--- config.mk ---
export PLATFORM = asap7
export DESIGN_NAME = mag_search_flat
export DESIGN_NICKNAME = d
export VERILOG_FILES = /design/src/rtl/mag_search_if.sv /design/src/rtl/mag_search.sv /design/src/flat_wrapper.sv
export SDC_FILE = /design/constraint.sdc
export NUM_CORES = 1
export LEC_CHECK = 0
export BUFFER_PORTS_ARGS = -buffer_cell BUFx2_ASAP7_75t_R
export CAP_MARGIN = 30
export CORE_ASPECT_RATIO = 0.5
export CORE_MARGIN = 1
export CORE_UTILIZATION = 32
export CORNER = BC
export DETAILED_ROUTE_END_ITERATION = 6
export GPL_ROUTABILITY_DRIVEN = 0
export GPL_TIMING_DRIVEN = 0
export SETUP_SLACK_MARGIN = 40.0
export SYNTH_ARGS = -nofsm -noshare
export SYNTH_HDL_FRONTEND = slang
export SYNTH_SLANG_ARGS = --single-unit
--- constraint.sdc ---
# times in ps, capacitances in fF
create_clock -name clk -period 165 [get_ports clk]
set_input_delay 0 -clock clk [delete_from_list [all_inputs] [get_ports clk]]
set_output_delay 0 -clock clk [all_outputs]
set_load 5 [all_outputs]
--- src/rtl/mag_search_if.sv ---
// Bundle between the search controller and its surroundings: the start/done
// handshake, the reported outcome, and the trial/flag pair shared with mag_comp.
interface mag_search_if #(parameter int WIDTH = 4);
    logic             start;
    logic [WIDTH-1:0] guess;
    logic             cmp_gt;
    logic             cmp_lt;
    logic             cmp_eq;
    logic             busy;
    logic             done;
    logic [WIDTH-1:0] result;
    logic             found;
    logic             err;

    modport master (
        input  start, cmp_gt, cmp_lt, cmp_eq,
        output guess, busy, done, result, found, err
    );

    modport slave (
        output start, cmp_gt, cmp_lt, cmp_eq,
        input  guess, busy, done, result, found, err
    );
endinterface

--- src/rtl/mag_search.sv ---
// Successive-approximation search: probes a combinational magnitude comparator
// MSB first to recover its B operand, then reports value, match and fault flags.
module mag_search #(
    parameter int WIDTH = 4
) (
    input  logic         clk,
    input  logic         rst_n,
    mag_search_if.master bus
);

    localparam int K_W = (WIDTH > 1) ? $clog2(WIDTH) : 1;

    localparam logic [1:0] IDLE   = 2'd0;
    localparam logic [1:0] SEARCH = 2'd1;
    localparam logic [1:0] CHECK  = 2'd2;
    localparam logic [1:0] DONE   = 2'd3;

    logic [1:0]       state;
    logic [K_W-1:0]   k;
    logic [WIDTH-1:0] acc;
    logic [WIDTH-1:0] guess_q;
    logic [WIDTH-1:0] result_q;
    logic             found_q;
    logic             err_q;

    logic             flags_ok;
    logic [WIDTH-1:0] acc_next;
    logic [WIDTH-1:0] probe_bit;

    // A healthy comparator asserts exactly one of gt/lt/eq for any guess.
    always_comb begin
        flags_ok  = ({bus.cmp_gt, bus.cmp_lt, bus.cmp_eq} == 3'b100) ||
                    ({bus.cmp_gt, bus.cmp_lt, bus.cmp_eq} == 3'b010) ||
                    ({bus.cmp_gt, bus.cmp_lt, bus.cmp_eq} == 3'b001);
        acc_next  = bus.cmp_lt ? guess_q : acc;
        probe_bit = WIDTH'(1) << (k - K_W'(1));
    end

    always_ff @(posedge clk) begin
        if (!rst_n) begin
            state    <= IDLE;
            k        <= '0;
            acc      <= '0;
            guess_q  <= '0;
            result_q <= '0;
            found_q  <= 1'b0;
            err_q    <= 1'b0;
        end else begin
            case (state)
                IDLE: begin
                    if (bus.start) begin
                        state    <= SEARCH;
                        k        <= K_W'(WIDTH - 1);
                        acc      <= '0;
                        guess_q  <= WIDTH'(1) << (WIDTH - 1);
                        result_q <= '0;
                        found_q  <= 1'b0;
                        err_q    <= 1'b0;
                    end
                end
                SEARCH: begin
                    if (!flags_ok) begin
                        err_q    <= 1'b1;
                        found_q  <= 1'b0;
                        result_q <= '0;
                        state    <= DONE;
                    end else if (bus.cmp_eq) begin
                        result_q <= guess_q;
                        found_q  <= 1'b1;
                        state    <= DONE;
                    end else begin
                        acc <= acc_next;
                        if (k != '0) begin
                            k       <= k - K_W'(1);
                            guess_q <= acc_next | probe_bit;
                        end else begin
                            // All bits decided without a match; confirm the final value once.
                            guess_q <= acc_next;
                            state   <= CHECK;
                        end
                    end
                end
                CHECK: begin
                    if (!flags_ok) begin
                        err_q    <= 1'b1;
                        found_q  <= 1'b0;
                        result_q <= '0;
                    end else begin
                        result_q <= guess_q;
                        found_q  <= bus.cmp_eq;
                    end
                    state <= DONE;
                end
                DONE: begin
                    state <= IDLE;
                end
                default: begin
                    state <= IDLE;
                end
            endcase
        end
    end

    assign bus.guess  = guess_q;
    assign bus.busy   = (state == SEARCH) || (state == CHECK);
    assign bus.done   = (state == DONE);
    assign bus.result = result_q;
    assign bus.found  = found_q;
    assign bus.err    = err_q;

endmodule

--- src/flat_wrapper.sv ---
// flat-port wrapper written by rule: the top's interface ports become plain ports
module mag_search_flat 
#(
    parameter int WIDTH = 4
)
  (clk, rst_n, bus_start, bus_cmp_gt, bus_cmp_lt, bus_cmp_eq, bus_guess, bus_busy, bus_done, bus_result, bus_found, bus_err);
  mag_search_if #(.WIDTH(WIDTH)) bus_i ();
  input  logic clk;
  input  logic rst_n;
  input wire logic [$bits(bus_i.start)-1:0] bus_start;
  input wire logic [$bits(bus_i.cmp_gt)-1:0] bus_cmp_gt;
  input wire logic [$bits(bus_i.cmp_lt)-1:0] bus_cmp_lt;
  input wire logic [$bits(bus_i.cmp_eq)-1:0] bus_cmp_eq;
  output wire logic [$bits(bus_i.guess)-1:0] bus_guess;
  output wire logic [$bits(bus_i.busy)-1:0] bus_busy;
  output wire logic [$bits(bus_i.done)-1:0] bus_done;
  output wire logic [$bits(bus_i.result)-1:0] bus_result;
  output wire logic [$bits(bus_i.found)-1:0] bus_found;
  output wire logic [$bits(bus_i.err)-1:0] bus_err;
  assign bus_i.start = bus_start;
  assign bus_i.cmp_gt = bus_cmp_gt;
  assign bus_i.cmp_lt = bus_cmp_lt;
  assign bus_i.cmp_eq = bus_cmp_eq;
  assign bus_guess = bus_i.guess;
  assign bus_busy = bus_i.busy;
  assign bus_done = bus_i.done;
  assign bus_result = bus_i.result;
  assign bus_found = bus_i.found;
  assign bus_err = bus_i.err;
  mag_search #(.WIDTH(WIDTH)) u_core (.clk(clk), .rst_n(rst_n), .bus(bus_i));
endmodule
==> metrics, run 1 <==
Final Cycle Share=0.985; Yosys cell types=26; Initial DRT Pass Iterations=3; Routed Antenna Nets=0; cell accounting for the most synthesized area=DFFHQNx1; Port-buffer cells=16; worst skew pair latency=around 35 ps; clk slew on worst S/H paths=26 ps; clk sinks=18; pre-CTS setup slack=-10.8 ps; Post-Route WL=312 um; Crit-path slowest cell=DFFHQNx1; share of cells above drive strength 1=0.467; die outline area=77.5 um^2; HP Class=input pin to register; final global-route overflow total=0; Seq cells post-synth=18; Area contributors post-synth=DFFHQNx1, OA211x2, INVx1, AO21x1, AOI21x1; Ports=18; FP Rows=17; clock root buffer=BUFx2; path type of the worst setup path=register to register; DPL Wire Length=215 um; Max clock buf depth=2; Yosys Warn Count=1; Tot Pwr=roughly 0.58 mW; Post-Synthesis Cell Area=about 14 um^2; n_diodes=0; CP endpoint kind=register; vias in the first global route=roughly 1,100; Die Span Y=6.74 um; Synth top area share=0.364; Final min period=163 ps; top cells by count, synth=INVx1, DFFHQNx1, AO21x1, OA211x2, NAND2x1; Starting Density=0.332; top_reg_cell synth=DFFHQNx1; Fin. Hold Viols=0; max incr delay on CP=~45 ps; Critical Path Source Type=register; Core ar.=43.4 um^2; fraction of registers with async set/reset=0; Die X=11.5 um; Worst Tran Pin Value=45.9 ps; crit path cell chain=BUFx3, XOR2x2, OA211x2, AND4x1, AO32x2; DR WL/cell=1.70 um; PD cells=30,200 nW/um^2; Worst Path Buf+Inv=1; CTS tree=built; first-pass GRT wire length=506 um; DR vias/cell=6.59; Setup Skew=3.15 ps; crit-path max FO=4; most frequent cell after synthesis=INVx1; Max Fclk=6.15 GHz; DRC Markers=0; crit-path leading delay family=flip-flops; Final Util=0.442; Max rail drop VDD=6530 uV; Arr. time, crit path=189 ps; Max Cap Violations=0; H-tree depth=1; post-synthesis sequential area ratio=0.364; Worst Path Required=between 150 and 200 ps; Final Slew Violations=0; Syn Nets=122; Syn Inst Count=116; TritonCTS buffer count=3; Mapped Avg Cell Area=0.124 um^2; Layout Nets=157; pin count of the biggest net entering global routing=11; vias=1,213; setup slack after layout=approximately 2.5 ps; RSZ-0062 raised after global routing=true; All-Layer GR Usage=0.0508; DRT iter0 DRCs=32; Rel. slew slack=0.857; P_leak=12.7 nW; run status=finished, final reports clean; count of final setup violators=0; Area Overhead vs Synth=33.1%
[metal layers]
layer / global-route usage / vias up / routed length (um)
M1: - / 474 / -
M2: 0.117 / 640 / 133
M3: 0.0950 / 87 / 137
M4: 0.0224 / 12 / 31
M5: 0.0136 / 0 / 10
M6: 0 / 0 / 0
M7: 0 / - / 0
[tightest hold or removal path, stage by stage]
cell	delay [ps]
BUFx2	10
BUFx2	16
OR2x2	15
AOI211x1	11
[layout by cell type (no fill, tap or decap), types with 2 or more instances in the layout]
master    synthesis  layout
AO32x1            2       2
BUFx3             2       5
OA21x2            4       4
AO21x1           10      10
AO32x2            4       4
DFFHQNx1         18      18
BUFx6f            1       7
OA211x2          10      10
BUFx4f            0       2
INVx1            21      20
XOR2x2            2       2
OAI22x1           1       2
AND3x1            4       4
AND2x2            4       4
BUFx2             2      22
OR2x2             4       3
AND4x1            2       2
NAND2x1           8       7
OR4x1             4       4
BUFx12f           0       2
AOI21x1           6       6
[logic make-up (layout without fill, tap and decap cells)]
logic type / Yosys count / after routing / share of synthesized area
AO/OA/AOI/OAI: 40 / 41 / 0.318
AND/OR/NAND/NOR: 29 / 29 / 0.187
buffers and inverters: 26 / 59 / 0.0962
flip-flops: 18 / 18 / 0.364
XOR/XNOR: 3 / 3 / 0.0344
[sequential cells by signal, summed over array words and instances, names as in the netlist]
name / count
u_core.acc: 4
u_core.bus.guess: 4
u_core.bus.result: 4
u_core.k: 2
u_core.state: 2
u_core.bus.err: 1
u_core.bus.found: 1
[metrics by stage]
| step | TNS [ps] | cell area, um^2 | hold WS (ps) | instances |
|---|---|---|---|---|
| after global routing | -4.06 | 19.2 | 5.67 | 184 |
| after detailed placement | -54.3 | 16.6 | 32.1 | 166 |
| after CTS | 0 | 18.7 | 4.32 | 182 |
| after global placement | -55.4 | 16.6 | 31.9 | 166 |
| final | 0 | 19.2 | 4.24 | 184 |
| after floorplan | -7.92 | 14.5 | 9.99 | 116 |
[path summary, 6_finish.rpt]
path                          endpoint                start  depth (start not counted)  slack, ps
hold reg to reg          u_core.acc[3]  u_core.bus.guess[3]                          2         46
setup / recovery  u_core.bus.result[3]      u_core.state[0]                          5          2
hold / removal          u_core.bus.err            bus_start                          4          4
setup reg to reg  u_core.bus.result[3]      u_core.state[0]                          5          2
[what timing repair did]
action                                  4_1_cts  5_1_grt
setup buffers                                 6        2
gates cloned                                  2        0
hold buffers                                  4        0
endpoints found under the setup margin       19       19
gates resized for setup                      22        5
endpoints found under the hold margin         7        0
pin swaps                                    14        6
[final cells by class]
| class | count | area, um^2 |
|---|---|---|
| clock buffers | 4 | 0.335 |
| repair buffers | 29 | 2.77 |
| inverters | 21 | 0.991 |
| well taps | 34 | 0.991 |
| fillers | 230 | 24.2 |
| plain buffers | 5 | 0.714 |
| multi-input cells | 73 | 8.12 |
| flip-flops and latches | 18 | 5.25 |
[report_power, final]
group          switching [mW]  internal [mW]
Sequential             0.0133          0.194
Combinational           0.132          0.144
Clock                  0.0562         0.0393
Power figures use the tool's default switching activity.
==> run 2, diff against run 1 <==
- REMOVE_ABC_BUFFERS: unset -> 1
==> run 2 against run 1 <==
Maximum frequency shrank 1.2%. Power decreased by 6.1%. Clock skew shrank 1.0 ps. Register-to-register slack got worse by 2 ps. Critical path depth fell by 1. Final area down 4.9%. Combinational power decreased by 14%. Flip-flop and latch count is the same. Worst setup slack worse by 2.0 ps. Non-clock buffer count down 2. Critical path type unchanged.
==> metrics, run 2 (same netlist as run 1, synthesis figures left out) <==
Die Span Y=6.74 um (unchanged); Initial DRT Pass Iterations=4 (+1); worst skew pair latency=34 ps (about the same); Area Overhead vs Synth=26.5%; run status=finished, final reports clean; share of cells above drive strength 1=0.476 (+0.00952); RSZ-0062 raised after global routing=true; worst hold stages=2 (-2); commonest non-fill, non-tap cell in the layout=BUFx2; DRC Markers=0 (unchanged); Max rail drop VDD=5720 uV (-12%); Final Cycle Share=0.997 (+0.0120); Rel. slew slack=0.856 (-0.000867); Worst R2R End=u_core.bus.result[0]; Routed Antenna Nets=0 (unchanged); Placed Area=16.2 um^2 (-2.7%); Final min period=164 ps (+1.98 ps); Max clock buf depth=2 (unchanged); crit-path max FO=8 (+4); vias=1,170 (-3.5%); vias in the first global route=1,040 (-6.9%); DR WL/cell=1.56 um (-7.8%); HP Class=input pin to register; Fin. Hold Viols=0 (unchanged); setup slack after layout=0.515 ps (-1.98 ps); Port-buffer cells=17 (+1); FP Rows=17 (unchanged); pin count of the biggest net entering global routing=14 (+3); Starting Density=0.332 (unchanged); CTS tree=built; DRT iter0 DRCs=20 (-38%); PD cells=29,800 nW/um^2 (-1.3%); first-pass GRT wire length=459 um (-9.3%); Die X=11.5 um (unchanged); min-delay src=rst_n; WHS Endpoint=u_core.acc[0]; Max Cap Violations=0 (unchanged); clk sinks=18 (unchanged); Inst Count DP=162 (-2.4%); clk slew on worst S/H paths=24 ps (-2 ps); die outline area=77.5 um^2 (unchanged); pre-CTS setup slack=-39.3 ps (-28.5 ps); P_leak=11.2 nW (-12%); CP endpoint kind=register; clock root buffer=BUFx2; Core ar.=43.4 um^2 (unchanged); Final Instance Area=18.2 um^2 (-4.9%); TritonCTS buffer count=3 (unchanged); Worst Path Required=192 ps (about the same); DR vias/cell=6.46 (-1.9%); most frequent cells in the layout=BUFx2, INVx1, DFFHQNx1; Post-Route WL=283 um (-9.3%); Ports=18 (unchanged); R2R setup slack=0.5 ps (-2 ps); Layout Nets=154 (-1.9%); post-route insts no fill=181 (-1.6%); DPL Wire Length=202 um (-6.4%); Worst R2R Path Depth=4 (-1); Arr. time, crit path=191 ps (+2 ps); Critical Path Source Type=register; count of final setup violators=0 (unchanged); final global-route overflow total=0 (unchanged); H-tree depth=1 (unchanged); Max Fclk=6.08 GHz (-1.2%); Critical path origin=u_core.state[0]; n_diodes=0 (unchanged); Worst Tran Pin Value=46.2 ps (+0.277 ps); Setup Skew=2.13 ps (-1.02 ps); path type of the worst setup path=register to register; Critical R2R Launch=u_core.state[0]; All-Layer GR Usage=0.0464 (-0.00440); Final Slew Violations=0 (unchanged)
run 2: cell count changes in the layout (fill, tap and decap cells not counted), sizes merged:
| cell | previous run | this run |
|---|---|---|
| BUF | 38 | 36 |
| OAI22 | 2 | 1 |
run 2: metrics by stage:
stage          utilization  hold WS, ps  setup TNS [ps]  total power, mW
2_1_floorplan            -       -0.538            -187            0.366
3_3_place_gp         0.373         28.5            -369            0.403
3_5_place_dp         0.373         28.4            -362            0.403
4_1_cts              0.405        0.946               0            0.519
5_1_grt              0.420         1.35           -10.1            0.560
6_report             0.420        0.997               0            0.543
run 2: timing repair:
item,CTS,global route
endpoints found under the hold margin,7,0
setup endpoints to repair,20,20
pin swaps,7,8
gates resized for setup,9,5
hold buffers,4,0
setup buffers,6,5
run 2: how the worst max path moves through the flow:
| stage | end |
|---|---|
| 3_5_place_dp | u_core.bus.result[2] |
| 6_report | u_core.bus.result[0] |
| 4_1_cts | u_core.bus.result[2] |
| 2_1_floorplan | u_core.bus.result[1] |
| 3_3_place_gp | u_core.bus.result[2] |
| 5_1_grt | u_core.bus.result[0] |
run 2: cell type report:
type	instances	area, um^2
flip-flops and latches	18	5.28
fillers	230	25.2
well taps	34	0.991
repair buffers	32	2.78
inverters	21	0.948
clock buffers	4	0.335
multi-input cells	72	7.89
run 2: where the power goes:
| part | switching, mW | total [mW] | internal [mW] |
|---|---|---|---|
| clock network | 0.0542 | 0.0935 | 0.0393 |
| logic | 0.118 | 0.238 | 0.119 |
| registers | 0.0174 | 0.212 | 0.195 |
| total | 0.190 | 0.543 | 0.354 |
run 2: worst max-delay path, cell delays in order (launching register included):
cell	delay, ps
DFFHQNx2	56
XOR2x2	30
OA211x2	20
AND4x1	28
AO32x2	22
run 2: per-layer routing:
metal  wire length (um)  track usage
M7                    0            0
M6                    0            0
M5                   16       0.0189
M4                   24       0.0188
M3                  124       0.0894
M2                  117        0.100
==> run 3, diff against run 2 <==
- CORE_ASPECT_RATIO: 0.5 -> unset
- CORE_UTILIZATION: 32 -> 50
- PLACE_DENSITY: unset -> 0.76
==> run 3 against run 2 <==
Clock power barely moved. First-iteration DRC count is 85% higher. Non-clock buffer count grew 1. Flip-flop and latch count unchanged. Final area up 4.0%. Utilization up 28 points. Worst setup slack gained 8.7 ps. Cell count up 3.3%. Critical path depth is 1 higher. Largest cell class unchanged. Largest power group unchanged.
==> metrics, run 3 (same netlist as run 1, synthesis figures left out) <==
Port-buffer cells=17 (unchanged); Fin Hold WS=0.804 ps (-0.193 ps); Critical Path Source Type=register; Fin. Hold Viols=0 (unchanged); Post-Route WL=299 um (+5.7%); setup_tns=0 ps (unchanged); uppermost layer routed=M5; Max Cap Violations=0 (unchanged); first-pass GRT wire length=512 um (+12%); WL M4=32 um (+33%); crit-path max FO=4 (-4); crit-path leading delay family=simple AND/OR/NAND/NOR gates; run status=finished, final reports clean; Final Slew Violations=0 (unchanged); Rel. slew slack=0.857 (about the same); FP Rows=19 (+2); PD cells=29,800 nW/um^2 (+0.11%); crit path cell chain=BUFx6f, OR2x6, OR2x6, AND4x1, AO32x2; final global-route overflow total=0 (unchanged); Initial DRT Pass Iterations=3 (-1); Die Span Y=7.37 um (+9.2%); setup slack after layout=9.26 ps (+8.75 ps); worst skew pair latency=34 ps (about the same); Die X=7.37 um (-36%); H-tree depth=1 (unchanged); DR WL/cell=1.60 um (+2.3%); DRT iter0 DRCs=37 (+85%); RSZ-0062 raised after global routing=true; die outline area=54.3 um^2 (-30%); clk sinks=18 (unchanged); most frequent cells in the layout=BUFx2, INVx1, DFFHQNx1; Worst Path Buf+Inv=1 (+1); combinational group share of total power=0.464 (+0.027); DRC Markers=0 (unchanged); count of final setup violators=0 (unchanged); Switching Power=0.196 mW (+3.3%); share of cells above drive strength 1=0.477 (about the same); TritonCTS buffer count=3 (unchanged); Max Fclk=6.42 GHz (+5.6%); All-Layer GR Usage=0.0769 (+0.0305); pre-CTS setup slack=-39.0 ps (+0.279 ps); max incr delay on CP=49 ps (-7 ps); Routed Antenna Nets=0 (unchanged); Core ar.=27.1 um^2 (-37%); WL M2=105 um (-10%); Inst Count DP=166 (+2.5%); DR vias/cell=6.47 (+0.10%); Max clock buf depth=2 (unchanged); commonest non-fill, non-tap cell in the layout=BUFx2; Starting Density=0.531 (+0.199); Seq pwr share=0.371 (-0.020); M3 wire len=147 um (+19%); Worst Tran Pin Value=45.9 ps (-0.266 ps); clock root buffer=BUFx2; CTS tree=built; post-route insts no fill=187 (+3.3%); clk slew on worst S/H paths=24 ps (about the same); Clock power frac=0.165 (-0.007); Worst Path Required=192 ps (about the same); Ports=18 (unchanged); Setup Skew=2.71 ps (+0.582 ps); switching share of power=0.347 (-0.00272); path type of the worst setup path=register to register; Int Power=0.370 mW (+4.5%); pin count of the biggest net entering global routing=12 (-2); Final min period=156 ps (-8.75 ps); Crit-path slowest cell=DFFHQNx2; n_diodes=0 (unchanged); CP endpoint kind=register; Final Cycle Share=0.944 (-0.0530); vias=1,210 (+3.4%); HP Class=input pin to register; Layout Nets=156 (+1.3%); P_leak=12.3 nW (+9.8%); Arr. time, crit path=182 ps (-9 ps); vias in the first global route=1,160 (+12%); CP most frequent cell=OR2x6; Final Util=0.698 (+0.278); DPL Wire Length=202 um (about the same); Max rail drop VDD=10,500 uV (+84%); Area Overhead vs Synth=31.6%
[run 3: cell types whose count changed in the layout (fill, tap and decap cells not counted)]
cell     before  now
BUFx4f        2    1
NAND2x1       7    6
NOR2x2        1    0
NAND2x2       1    2
BUFx6f        4    5
OAI22x1       1    2
BUFx12f       0    1
OR2x2         4    2
OR2x6         0    2
NOR2x1        0    1
[run 3: worst min-delay path: cells and delay by family]
family                 cells  cell delay [ps]
AO/OA/AOI/OAI              1                9
buffers and inverters      2               38
[run 3: area by class of cell]
type | count | area [um^2]
flip-flops and latches | 18 | 5.28
fillers | 139 | 8.19
inverters | 21 | 0.948
repair buffers | 33 | 3.08
multi-input cells | 73 | 8.21
clock buffers | 4 | 0.335
well taps | 38 | 1.11
[run 3: path summary, 6_finish.rpt]
check | start | end | slack, ps | depth (start not counted)
worst max-delay path | u_core.state[0] | u_core.bus.result[0] | 9 | 5
worst min-delay path | rst_n | u_core.acc[1] | 0.8 | 3
worst max register to register | u_core.state[0] | u_core.bus.result[0] | 9 | 5
worst min register to register | u_core.bus.guess[3] | u_core.acc[3] | 45 | 2
[run 3: power by group through the flow]
stage | combinational (mW) | clock, mW | sequential (mW)
2_1_floorplan | 0.143 | 0 | 0.223
3_3_place_gp | 0.174 | 0 | 0.227
3_5_place_dp | 0.176 | 0 | 0.227
4_1_cts | 0.256 | 0.0953 | 0.210
5_1_grt | 0.273 | 0.0974 | 0.211
6_report | 0.263 | 0.0932 | 0.210
[run 3: what timing repair did]
item / CTS / global route
endpoints found under the setup margin: 20 / 19
hold buffers: 4 / 0
cloned: 1 / 0
gates resized for setup: 14 / 0
setup buffers: 11 / 1
endpoints found under the hold margin: 7 / 0
pin swaps: 18 / 3
[run 3: per-stage QoR]
stage | area [um^2] | power [mW]
6_report | 19.0 | 0.566
5_1_grt | 19.0 | 0.581
4_1_cts | 18.9 | 0.561
3_5_place_dp | 16.3 | 0.403
3_3_place_gp | 16.3 | 0.401
2_1_floorplan | 13.9 | 0.366
[run 3: layer usage]
layer  vias to the layer above  GRT usage
M7                           -          0
M6                           0          0
M5                           0     0.0296
M4                          15     0.0217
M3                          79      0.155
M2                         644      0.167
M1                         472          -
